$ cat config.mk
export PLATFORM = asap7
export DESIGN_NAME = uart_tx_buffered
export DESIGN_NICKNAME = d
export VERILOG_FILES = /design/src/rtl/uart_tx_buffered.sv
export SDC_FILE = /design/constraint.sdc
export NUM_CORES = 1
export LEC_CHECK = 0
export BUFFER_PORTS_ARGS = -buffer_cell BUFx2_ASAP7_75t_R
export CORE_MARGIN = 2
export CORE_UTILIZATION = 60
export CORNER = WC
export CTS_CLUSTER_SIZE = 20
export DETAILED_ROUTE_END_ITERATION = 12
export PLACE_DENSITY_LB_ADDON = 0.1
export REMOVE_ABC_BUFFERS = 1
export SLEW_MARGIN = 10
export SYNTH_ARGS = -nofsm -noshare
export SYNTH_HDL_FRONTEND = slang
export SYNTH_SLANG_ARGS = --single-unit
$ cat constraint.sdc
# times in ps, capacitances in fF
create_clock -name clk -period 650 [get_ports clk]
set_input_delay 0 -clock clk [delete_from_list [all_inputs] [get_ports clk]]
set_output_delay 0 -clock clk [all_outputs]
set_load 3 [all_outputs]
$ cat src/rtl/uart_tx_buffered.sv
// Buffered 8N1 UART transmitter: a byte FIFO fed by a start/ready handshake,
// drained by a serializer that emits frames back to back with no idle gap.
module uart_tx_buffered #(
  parameter int unsigned CLK_FREQ   = 50000000,
  parameter int unsigned BAUD       = 115200,
  parameter int unsigned FIFO_DEPTH = 16,
  parameter int unsigned STOP_BITS  = 1
) (
  input  logic                          clk,
  input  logic                          rst_n,
  input  logic                          start,
  input  logic [7:0]                    data_in,
  output logic                          ready,
  output logic                          TX,
  output logic [$clog2(FIFO_DEPTH):0]   fifo_level,
  output logic                          tx_busy,
  output logic                          overflow
);

  localparam int unsigned CLKS_PER_BIT = CLK_FREQ / BAUD;
  localparam int unsigned PTR_W        = $clog2(FIFO_DEPTH);
  localparam int unsigned LVL_W        = PTR_W + 1;
  localparam int unsigned CNT_W        = $clog2(CLKS_PER_BIT);

  typedef enum logic [1:0] {
    IDLE      = 2'd0,
    START_BIT = 2'd1,
    DATA      = 2'd2,
    STOP_BIT  = 2'd3
  } state_e;

  state_e             state_q, state_d;
  logic [CNT_W-1:0]   baud_cnt_q, baud_cnt_d;
  logic [2:0]         bit_idx_q, bit_idx_d;
  logic               stop_cnt_q, stop_cnt_d;
  logic [7:0]         shift_q, shift_d;
  logic [PTR_W-1:0]   wr_ptr_q, wr_ptr_d;
  logic [PTR_W-1:0]   rd_ptr_q, rd_ptr_d;
  logic [LVL_W-1:0]   level_q, level_d;
  logic               ready_q, ready_d;
  logic               tx_q, tx_d;
  logic               busy_q, busy_d;
  logic               overflow_q, overflow_d;
  logic [7:0]         mem_q [FIFO_DEPTH];

  logic               push_c;
  logic               pop_c;
  logic               bit_done_c;
  logic               has_byte_c;

  // Next-state logic for the FIFO bookkeeping and the serializer
  always_comb begin
    state_d    = state_q;
    baud_cnt_d = baud_cnt_q;
    bit_idx_d  = bit_idx_q;
    stop_cnt_d = stop_cnt_q;
    shift_d    = shift_q;
    wr_ptr_d   = wr_ptr_q;
    rd_ptr_d   = rd_ptr_q;
    pop_c      = 1'b0;

    push_c     = start && ready_q;
    has_byte_c = (level_q != '0);
    bit_done_c = (baud_cnt_q == CNT_W'(CLKS_PER_BIT - 1));

    unique case (state_q)
      IDLE: begin
        baud_cnt_d = '0;
        if (has_byte_c) begin
          pop_c   = 1'b1;
          state_d = START_BIT;
        end
      end
      START_BIT: begin
        if (bit_done_c) begin
          baud_cnt_d = '0;
          bit_idx_d  = '0;
          state_d    = DATA;
        end else begin
          baud_cnt_d = baud_cnt_q + CNT_W'(1);
        end
      end
      DATA: begin
        if (bit_done_c) begin
          baud_cnt_d = '0;
          shift_d    = {1'b0, shift_q[7:1]};
          if (bit_idx_q == 3'd7) begin
            stop_cnt_d = 1'b0;
            state_d    = STOP_BIT;
          end else begin
            bit_idx_d = bit_idx_q + 3'd1;
          end
        end else begin
          baud_cnt_d = baud_cnt_q + CNT_W'(1);
        end
      end
      STOP_BIT: begin
        if (bit_done_c) begin
          baud_cnt_d = '0;
          if (stop_cnt_q == 1'(STOP_BITS - 1)) begin
            // Chain straight into the next start bit when more bytes wait
            if (has_byte_c) begin
              pop_c   = 1'b1;
              state_d = START_BIT;
            end else begin
              state_d = IDLE;
            end
          end else begin
            stop_cnt_d = stop_cnt_q + 1'b1;
          end
        end else begin
          baud_cnt_d = baud_cnt_q + CNT_W'(1);
        end
      end
      default: state_d = IDLE;
    endcase

    if (pop_c) begin
      shift_d  = mem_q[rd_ptr_q];
      rd_ptr_d = rd_ptr_q + PTR_W'(1);
    end
    if (push_c) begin
      wr_ptr_d = wr_ptr_q + PTR_W'(1);
    end

    level_d    = level_q + LVL_W'(push_c) - LVL_W'(pop_c);
    ready_d    = (level_d < LVL_W'(FIFO_DEPTH));
    overflow_d = start && !ready_q;
    busy_d     = !((state_q == IDLE) && !has_byte_c);

    // Line value follows the state one cycle later so every bit is a full period
    unique case (state_q)
      START_BIT: tx_d = 1'b0;
      DATA:      tx_d = shift_q[0];
      default:   tx_d = 1'b1;
    endcase
  end

  always_ff @(posedge clk or negedge rst_n) begin
    if (!rst_n) begin
      state_q    <= IDLE;
      baud_cnt_q <= '0;
      bit_idx_q  <= '0;
      stop_cnt_q <= 1'b0;
      shift_q    <= '0;
      wr_ptr_q   <= '0;
      rd_ptr_q   <= '0;
      level_q    <= '0;
      ready_q    <= 1'b0;
      tx_q       <= 1'b1;
      busy_q     <= 1'b0;
      overflow_q <= 1'b0;
    end else begin
      state_q    <= state_d;
      baud_cnt_q <= baud_cnt_d;
      bit_idx_q  <= bit_idx_d;
      stop_cnt_q <= stop_cnt_d;
      shift_q    <= shift_d;
      wr_ptr_q   <= wr_ptr_d;
      rd_ptr_q   <= rd_ptr_d;
      level_q    <= level_d;
      ready_q    <= ready_d;
      tx_q       <= tx_d;
      busy_q     <= busy_d;
      overflow_q <= overflow_d;
    end
  end

  // Byte storage; contents are don't-care until written
  always_ff @(posedge clk) begin
    if (push_c) begin
      mem_q[wr_ptr_q] <= data_in;
    end
  end

  assign ready      = ready_q;
  assign TX         = tx_q;
  assign fifo_level = level_q;
  assign tx_busy    = busy_q;
  assign overflow   = overflow_q;

endmodule

* Word-level counts from Yosys, hierarchy flattened
Memories as Yosys holds them, arrays and structs flattened.
Index checks and enable logic that the tools add are counted.
** Cells by class
- Add/sub/neg operators :: 7
- $lt $le $gt $ge :: 1
- Equal/unequal tests :: 12
- Multiplexer cells :: 29
- Reductions and logical operators :: 17
** Operators with widths (count)
- $mux W8 :: 3
- $pmux W9 S2 :: 1
- $ne A2 B2 Y1 const B :: 7
- $mux W2 :: 6
- $mux W1 :: 10
- $add A9 B1 Y9 const B :: 1
- $eq A9 B9 Y1 const B :: 1
- $mux W3 :: 3
- $mux W9 :: 1
- $add A4 B1 Y4 const B :: 2
- $pmux W2 S4 :: 1
- $reduce_and A4 Y1 :: 2
- $reduce_bool A2 Y1 :: 4
- $pmux W1 S2 :: 3
- $pmux W3 S2 :: 1
- $reduce_and A6 Y1 :: 1
- $add A5 B1 Y5 :: 1
- $lt A5 B5 Y1 const B :: 1
- $reduce_bool A5 Y1 :: 1
- $sub A5 B1 Y5 :: 1
- $eq A2 B2 Y1 const B :: 2
- $add A3 B1 Y3 const B :: 1
- $eq A3 B3 Y1 const B :: 1
- $logic_and A1 B1 Y1 :: 3
- other kinds (6) :: 8
** Storage, ports and cells
- Register bits :: 40
- Memory bits (writable) :: 128
- Input bits :: 11
- Output and inout bits :: 9
- Word-level logic and storage cells :: 79
- Memories :: 1
** Memory list
- mem_q :: depth 16, width 8, read ports 1, clocked after memory_dff 0, wr ports 1, line 44 : logic [7:0] mem_q [FIFO_DEPTH];

* Logic depth before layout (Yosys ltp)
Gate-level depths: netlist of run 1.
- Depth after elaboration :: 7
- Depth in mapped cells :: 13
- Gate-level depth less buffers :: 11

* Worst setup path before layout of run 1
Ideal clock, no wire load.
- Path kind :: register to register
- From :: register state_q[1]
- To :: register ready_q (netlist: ready)
- Library setup time :: 34.2 ps
- Arrival time :: 570.7 ps
- Required time :: 615.8 ps
- Setup slack :: 45.1 ps
- Stages on the path, launching flop included :: 14
- Path buffers :: 2
- Clock period less this slack :: 604.9 ps
- Path through :: DFFASRHQNx1 > BUFx2 > NAND2x1 > INVx1 > AO21x1 > BUFx3 > AO21x1 > AOI21x1 > FAx1 > OR4x1 > INVx1 > AOI21x1 > XNOR2x2 > INVx1
** On the way
- Longest elaborated chain between the ends :: 4
- Elaborated cells between the ends (all ways) :: 5
- Classes of those cells :: add/sub: 1; order compare: 1; eq/ne: 1; mux: 1; reduce/logical: 1
** RTL lines
- start, declared :: line 32 : state_e state_q, state_d;
- start signal, assigned :: line 154 : state_q <= state_d;
- $eq A2 B2 Y1 or $logic_not A2 Y1 (tied branches) :: line 66 : unique case (state_q)
- $pmux W1 S2 * :: line 66
- $sub A5 B1 Y5 * :: line 126 : level_d = level_q + LVL_W'(push_c) - LVL_W'(pop_c);
- net level_d[4] :: line 39 : logic [LVL_W-1:0] level_q, level_d;
- $lt A5 B5 Y1 * :: line 127 : ready_d = (level_d < LVL_W'(FIFO_DEPTH));
- net ready_d :: line 40 : logic ready_q, ready_d;
- end signal, assigned :: line 162 : ready_q <= ready_d;
- end, declared :: line 40
The timed path passes the listed nets; every way through them passes the cells marked *.
A chain may end at the register's enable or synchronous reset.

* Final worst setup path of run 1
- From :: register baud_cnt_q[4]
- To :: register ready_q (netlist: ready)
** On the way
- Longest elaborated chain between the ends :: 5
** RTL lines
- start, declared :: line 33 : logic [CNT_W-1:0] baud_cnt_q, baud_cnt_d;
- start signal, assigned :: line 155 : baud_cnt_q <= baud_cnt_d;
- $eq A9 B9 Y1 :: line 64 : bit_done_c = (baud_cnt_q == CNT_W'(CLKS_PER_BIT - 1));
- $mux W1 :: line 98 : if (bit_done_c) begin
- $pmux W1 S2 :: line 66
- $sub A5 B1 Y5 :: line 126
- net level_d[4] :: line 39
- $lt A5 B5 Y1 :: line 127
- net ready_d :: line 40
The timed path passes the listed nets, and every way through them passes these cells.

==> run summary, run 1 <==
RSZ-0062 raised after global routing -> no
Fin Hold WS -> 10.6 ps
Slew Viols, Final -> 0
Routed WL -> 2.44 mm
Total length of routed M3 wires -> 1.17 mm
Setup violators final -> 0
Setup crit end kind -> register
# rows -> 51
Minimum clock period -> 619 ps
Final hold vios -> 0
Postcts setup bufs -> 0
Most common cell after layout, fill and taps aside -> NAND2x1
Port Buffers -> 19
Clock transition at path regs -> 25 ps
Fin area -> 131 um2
Nets -> 981
TritonCTS clock tree -> built
CP Class -> reg2reg
WP data required -> 742 ps
M2 wire length -> 939 um
Hold/Removal Path Class -> in2reg
Ys flop type -> DFFHQNx1
Placement Cell Area -> 121 um2
H-tree Lvls -> 4
FF+latch area -> 52.1 um2
Fraction of registers with async set/reset -> 0.234
Max cap viols -> 0
Clock root cell -> BUFx4
Worst rel slew slack -> 0.241
GRT overflow -> 0
First-pass GRT wire length -> 3.80 mm
Yosys top cell by area -> DFFHQNx1
Leakage -> 1500 nW
VDD IR-drop max -> 2570 uV
IO Count -> 20
Core area -> 192 um2
Routed via count -> 8322
GR Util All Layers -> 0.0903
Iter 0 DRT Violations -> 255
Vias/cell -> 7.68
Layout cell share with drive strength beyond 1 -> 0.337
Die width -> 18.0 um
Hold_buf cts -> 42
DPL Wire Length -> 1.59 mm
Clock Latency Late Sink -> 128 ps
Outcome -> completed
Top-area cell type share of the netlist area -> 0.316
Cts bufs inserted -> 17
Final Non-Filler Cells -> 1084
Drt pass-1 iters -> 3
Footprint of the multi-input gates -> 57.0 um2
Initial Util -> 0.616
Cell area after synthesis -> 118 um2
M4 routed WL -> 298 um
FF+latch count, synth -> 167
Count of different cell masters after synthesis -> 37
Commonest non-fill, non-tap cells in the layout -> 152 x NAND2x1, 128 x DFFHQNx1, 91 x INVx1
Die Span Y -> 18.0 um
Synth-to-layout area growth -> 11.1%
Clock Path Buffers -> 2
Final ANT Viol Nets -> 0
Slew @ Worst Pin -> 243 ps
Filler cells -> 973
Placed cell count -> 1007
Die ar. -> 325 um2
Yosys warning count -> 1
Routability cong. -> 0.579
Fin crit share -> 0.952
Crit Path Max Fanout -> 12
N_diodes -> 0
Vias in the first global route -> 7312
Largest net degree at the start of global routing -> 39
Clock sinks -> 167
Overall Power -> 0.981 mW
Sequential area share after synthesis -> 0.441
Fmax -> 1620 MHz
Synthesized instance count -> 890
Routed len/inst -> 2.25 um
DRC violation count after routing -> 0
Final setup skew -> 9.96 ps
CP arrival -> 711 ps
Largest cells by area after synthesis -> DFFHQNx1 32%, DFFASRHQNx1 13%, NAND2x1 11%
Pwr dens -> 7470 nW/um2
Type of origin of the critical path -> register
Mean area per synthesized cell -> 0.133 um2
## metrics by stage
stage,setup TNS [ps],util,setup WS [ps]
global route,0,0.684,9.02
floorplan,-3687,-,-456
finish,0,0.684,31.4
detailed placement,0,0.631,47.9
CTS,0,0.682,37.2
global placement,0,0.631,57.5
## synth_stat cells, drive strengths merged, types with 14 or more instances
cell	count
NAND2	152
DFFHQN	128
INV	94
AO21	72
OA21	69
OA211	65
BUF	63
DFFASRHQN	39
AND3	37
AND2	36
NOR2	26
OA33	14
OR3	14
XNOR2	14
## power by group
part | switching, mW | internal (mW)
sequential | 0.0654 | 0.398
clock | 0.0994 | 0.119
combinational | 0.129 | 0.167
total | 0.294 | 0.685
## layout make-up
class | count | area share
clock buffers | 22 | 0.0335
clock inverters | 10 | 0.0165
inverters | 94 | 0.0316
multi-input cells | 565 | 0.434
flip-flops and latches | 167 | 0.397
well taps | 102 | 0.0227
tie cells | 39 | 0.0130
repair buffers | 85 | 0.0519
## per-layer routing
metal,GRT usage,up-vias,share of wire
M7,0,-,0
M6,0,0,0
M5,0.0130,0,0.011
M4,0.0292,38,0.12
M3,0.176,559,0.48
M2,0.222,4581,0.39
M1,-,3144,-
## flip-flops by register name, indices dropped and copies added, names as in the netlist, 2 cells and up
| register | flops |
|---|---|
| state_q | 2 |
| rd_ptr_q | 4 |
| wr_ptr_q | 4 |
| shift_q | 8 |
| bit_idx_q | 3 |
| mem_q | 128 |
| baud_cnt_q | 9 |
| fifo_level | 5 |
## kinds of logic (layout without fill, tap and decap cells)
logic type	count (synthesis)	count (layout)	share of synthesized area
simple gates	305	305	0.233
flops	167	167	0.441
compound gates	244	244	0.227
buf+inv	157	211	0.0764
xor+xnor	15	15	0.0204
other cells	1	39	0.000370
fa+ha+maj	1	1	0.00173
## worst max-delay path: stages, from the launching register on
cell and delay [ps]:
DFFASRHQNx1 114, NOR2x1 22, AND5x1 74, BUFx2 63, AO21x1 41, AO21x1 34
AOI21x1 19, FAx1 67, OR4x1 43, INVx1 14, AOI21x1 19, XNOR2x2 59
INVx1 14
## path summary, 6_finish.rpt
path / startpoint / to / slack (ps) / cells past startpoint
setup / recovery: baud_cnt_q[4] / ready / 31 / 12
hold / removal: start / overflow / 11 / 5
setup reg to reg: baud_cnt_q[4] / ready / 31 / 12
hold reg to reg: shift_q[0] / TX / 85 / 1
max in group asynchronous: rst_n / wr_ptr_q[0] / 455 / 11
min in group asynchronous: rst_n / TX / 13 / 8
(Power assumes the default switching activity.)
==> inputs of run 2 (changes only) <==
- CORE_UTILIZATION: 60 -> 55
==> run 2 against run 1 <==
Effect of this change: register-to-register slack gained 10 ps; die area up 7.0%; clock-buffer cell count rose by 3; core utilization fell by 5.5 points; clock skew shrank 0.39 ps; critical endpoint unchanged.
==> run summary, run 2 (same netlist as run 1, synthesis figures left out) <==
Hold/Removal Path Class -> in2reg
WP data required -> 742 ps
First-pass GRT wire length -> 3.85 mm
Setup violators final -> 0
Clock transition at path regs -> 26 ps
# rows -> 53
M2 usage -> 0.216
RSZ-0062 raised after global routing -> no
Regs by FF count -> mem_q (128), baud_cnt_q (9), shift_q (8)
GRT overflow -> 0
Clock sinks -> 167
Die width -> 18.7 um
Crit path largest cell delay -> 117 ps
Iter 0 DRT Violations -> 194
Vias in the first global route -> 7250
Minimum clock period -> 609 ps
Slew @ Worst Pin -> 245 ps
M4 usage -> 0.0168
Most common cell after layout, fill and taps aside -> NAND2x1
Routed WL -> 2.47 mm
Crit Path Max Fanout -> 5
Nets -> 974
N_diodes -> 0
Core area -> 209 um2
Fmax -> 1640 MHz
Overall Power -> 1.01 mW
Setup TNS -> 0 ps
Outcome -> completed
Total length of routed M3 wires -> 1.19 mm
TritonCTS clock tree -> built
Fin Hold WS -> 7.09 ps
Largest net degree at the start of global routing -> 40
Routed via count -> 8249
Max cap viols -> 0
Initial Util -> 0.566
Routed len/inst -> 2.28 um
Postcts setup bufs -> 0
Fin crit share -> 0.936
IO Count -> 20
VDD IR-drop max -> 2670 uV
CP max stage cell -> DFFASRHQNx1
Final setup skew -> 9.57 ps
Critical-path cell list -> INVx1, AND5x1, AOI21x1, OR3x1, AOI21x1, FAx1, OR4x1, INVx1, AOI21x1, XNOR2x2, INVx1
Die ar. -> 348 um2
Die Span Y -> 18.7 um
Routability cong. -> 0.568
Drt pass-1 iters -> 4
CP arrival -> 700 ps
Clock root cell -> BUFx4
Layout cell share with drive strength beyond 1 -> 0.332
M2 wire length -> 1.02 mm
Port Buffers -> 19
DRC violation count after routing -> 0
Type of origin of the critical path -> register
GR Util M3 -> 0.171
Slew Viols, Final -> 0
Final hold vios -> 0
Cts bufs inserted -> 17
Largest register FFs -> 128
Layer with the highest usage -> M2
Largest Register -> mem_q
H-tree Lvls -> 4
Vias/cell -> 7.63
Final ANT Viol Nets -> 0
Clock Path Buffers -> 2
Commonest non-fill, non-tap cells in the layout -> 152 x NAND2x1, 128 x DFFHQNx1, 91 x INVx1
CP Class -> reg2reg
Synth-to-layout area growth -> 11.2%
Pwr dens -> 7720 nW/um2
M4 routed WL -> 235 um
Worst rel slew slack -> 0.235
Clock Latency Late Sink -> 126 ps
Leakage -> 1510 nW
Setup crit end kind -> register
DPL Wire Length -> 1.62 mm
GR Util All Layers -> 0.0859
## run 2: cell type report
cell class,instances,area [um2]
sequential,167,52.1
multi-input combinational,565,57.0
tap,106,3.09
clock inverter,7,1.33
fill,1045,77.3
inverter,94,4.16
timing repair buffer,78,6.08
tie,39,1.71
clock buffer,25,5.90
## run 2: power by group
part	total (mW)	leakage (nW)	internal, mW	switching (mW)
Combinational	0.297	876	0.167	0.129
Clock	0.253	137	0.158	0.0948
Sequential	0.465	500	0.398	0.0659
Total	1.01	1510	0.723	0.290
## run 2: metal layers
metal	part of all wire	vias to the layer above
M5	0.011	0
M6	0	0
M2	0.41	4626
M3	0.48	463
M1	-	3130
M7	0	-
M4	0.095	30
## run 2: critical path: cells and delay by family, from the launching register on
family          cells  cell delay, ps
xor+xnor            1              47
simple gates        3             214
fa+ha+maj           1              55
buf+inv             3              68
flops               1             117
compound gates      3              73
## run 2: path summary, 6_finish.rpt
path	startpoint	endpoint	slack, ps	cells after the start
setup / recovery	baud_cnt_q[5]	ready	41	11
hold / removal	data_in[3]	mem_q[11][3]	7	5
setup reg to reg	baud_cnt_q[5]	ready	41	11
hold reg to reg	shift_q[0]	TX	86	1
max in group asynchronous	rst_n	TX	567	7
min in group asynchronous	rst_n	bit_idx_q[0]	11	7
## run 2: timing repair
action                                 in CTS  in global routing
hold buffers                               40                  0
endpoints found under the hold margin     170                  0
setup endpoints to repair                   0                  0
## run 2: metrics by stage
stage | setup WS, ps | utilization | std cells | instance area (um2)
2_1_floorplan | -456 | - | 865 | 115
3_3_place_gp | 64.4 | 0.580 | 1009 | 121
3_5_place_dp | 49.7 | 0.580 | 1009 | 121
4_1_cts | 41.6 | 0.630 | 1081 | 131
5_1_grt | 22.3 | 0.630 | 1081 | 131
6_report | 41.4 | 0.630 | 1081 | 131
==> inputs of run 3 (changes only) <==
- CORE_MARGIN: 2 -> default
- clock period: 650 -> 590 ps (I/O delays scaled with it)
==> run 3 against run 2 <==
Effect of this change: the run now ends with hold timing unresolved; via count barely moved; routed wire length shrank 1.7%; sequential power grew 10%; global-route usage rose by 2.1 points; setup slack got worse by 14 ps; combinational power rose by 9.4%; core utilization down 0.62 points; worst hold slack got worse by 11 ps; first-iteration DRC count shrank 4.1%; clock-buffer cell count is 1 lower; critical endpoint is now fifo_level[2].
==> run summary, run 3 (same netlist as run 1, synthesis figures left out) <==
Core area -> 209 um2
Filler cells -> 1110
Leakage -> 1490 nW
Clock root cell -> BUFx4
Vias in the first global route -> 7535
Drt pass-1 iters -> 4
Fin crit share -> 0.954
CP Class -> reg2reg
Die Span Y -> 16.7 um
Worst rel slew slack -> 0.222
Routability cong. -> 0.576
Outcome -> finished, violations left
Routed via count -> 8246
Die ar. -> 277 um2
Cts bufs inserted -> 17
Fin Hold WS -> -3.49 ps
Routed WL -> 2.43 mm
VDD IR-drop max -> 2630 uV
Clock transition at path regs -> 25 ps
Initial Util -> 0.566
Setup crit end kind -> register
GRT overflow -> 0
Failing checks -> hold timing
Iter 0 DRT Violations -> 186
Regs by FF count -> mem_q (128), baud_cnt_q (9), shift_q (8)
Minimum clock period -> 563 ps
RSZ-0062 raised after global routing -> no
# rows -> 53
TritonCTS clock tree -> built
Final hold vios -> 2
Synth-to-layout area growth -> 10.1%
DPL Wire Length -> 1.61 mm
R2R cell count -> 10
Nets -> 987
N_diodes -> 0
Commonest non-fill, non-tap cells in the layout -> 152 x NAND2x1, 128 x DFFHQNx1, 91 x INVx1
Clock Path Buffers -> 2
Clock sinks -> 167
DRC violation count after routing -> 0
First-pass GRT wire length -> 3.82 mm
Layout cell share with drive strength beyond 1 -> 0.341
IO Count -> 20
Crit Path Max Fanout -> 5
Die width -> 16.7 um
H-tree Lvls -> 4
Hold/Removal Path Class -> in2async
CP arrival -> 658 ps
Vias/cell -> 7.54
Largest register FFs -> 128
Pwr dens -> 8200 nW/um2
Critical Path Source -> baud_cnt_q[8]
Final setup skew -> 12.8 ps
Slew @ Worst Pin -> 249 ps
Port Buffers -> 19
Largest net degree at the start of global routing -> 37
CTS resizes -> 0
Routed len/inst -> 2.22 um
Fmax -> 1780 MHz
Slew Viols, Final -> 0
Clock Latency Late Sink -> 129 ps
Most common cell after layout, fill and taps aside -> NAND2x1
Placement Cell Area -> 122 um2
Max cap viols -> 0
WP data required -> 686 ps
Largest Register -> mem_q
R2r startpoint -> baud_cnt_q[8]
GR Util All Layers -> 0.107
Setup violators final -> 0
Final ANT Viol Nets -> 0
Fin area -> 130 um2
Setup TNS -> 0 ps
Postcts setup bufs -> 0
Type of origin of the critical path -> register
run 3: changes by cell type in the layout (fill, tap and decap cells not counted), sizes merged:
cell | previous run | this run
BUF | 103 | 115
CKINVDC | 3 | 0
INV | 98 | 102
run 3: repair_timing:
item                                    in CTS  in global routing
endpoints found under the setup margin       0                  0
hold buffers                                41                  0
endpoints found under the hold margin      170                  0
run 3: through the flow:
| stage | std cells | setup WS, ps | utilization | total power, mW | hold slack, ps |
|---|---|---|---|---|---|
| 6_report | 1094 | 27.3 | 0.623 | 1.07 | -3.49 |
| 5_1_grt | 1094 | 11.1 | 0.623 | 1.10 | 3.91 |
| 4_1_cts | 1094 | 32.0 | 0.623 | 1.07 | 2.93 |
| 3_5_place_dp | 1021 | 40.2 | 0.584 | 0.838 | 12.4 |
| 3_3_place_gp | 1021 | 49.7 | 0.584 | 0.832 | 12.3 |
| 2_1_floorplan | 865 | -516 | - | 0.788 | -42.8 |
run 3: layout make-up:
class                      count  area [um2]  area share
inverter                      94        4.16      0.0320
tie                           39        1.71      0.0131
clock inverter                 8       0.744     0.00572
tap                          106        3.09      0.0238
sequential                   167        52.1       0.401
multi-input combinational    565        57.0       0.438
clock buffer                  24        4.51      0.0346
timing repair buffer          91        6.77      0.0520
run 3: power by group:
part           total, mW  internal, mW  switching [mW]
clock network      0.230         0.128           0.101
registers          0.512         0.439          0.0728
logic              0.325         0.184           0.140
total               1.07         0.751           0.314
run 3: critical path: stages, from the launching register on:
cell and delay [ps]:
DFFASRHQNx1 93, INVx1 28, AND5x1 77, BUFx2 49, AO21x1 36, AO21x1 32, AOI21x1 18, FAx1 46
BUFx2 48, XNOR2x2 56, XNOR2x2 44
run 3: final timing paths:
kind,end,slack (ps)
setup reg to reg,fifo_level[2],27
hold / removal,baud_cnt_q[3],-3
setup / recovery,fifo_level[2],27
hold reg to reg,TX,83
max in group asynchronous,TX,513
min in group clk,mem_q[11][3],13
run 3: routing by layer:
metal | GRT usage | up-vias | routed length [um]
M7 | 0 | - | 0
M6 | 0 | 0 | 0
M5 | 0.0183 | 0 | 35
M4 | 0.0252 | 26 | 246
M3 | 0.220 | 469 | 1210
M2 | 0.253 | 4595 | 933
M1 | - | 3156 | -
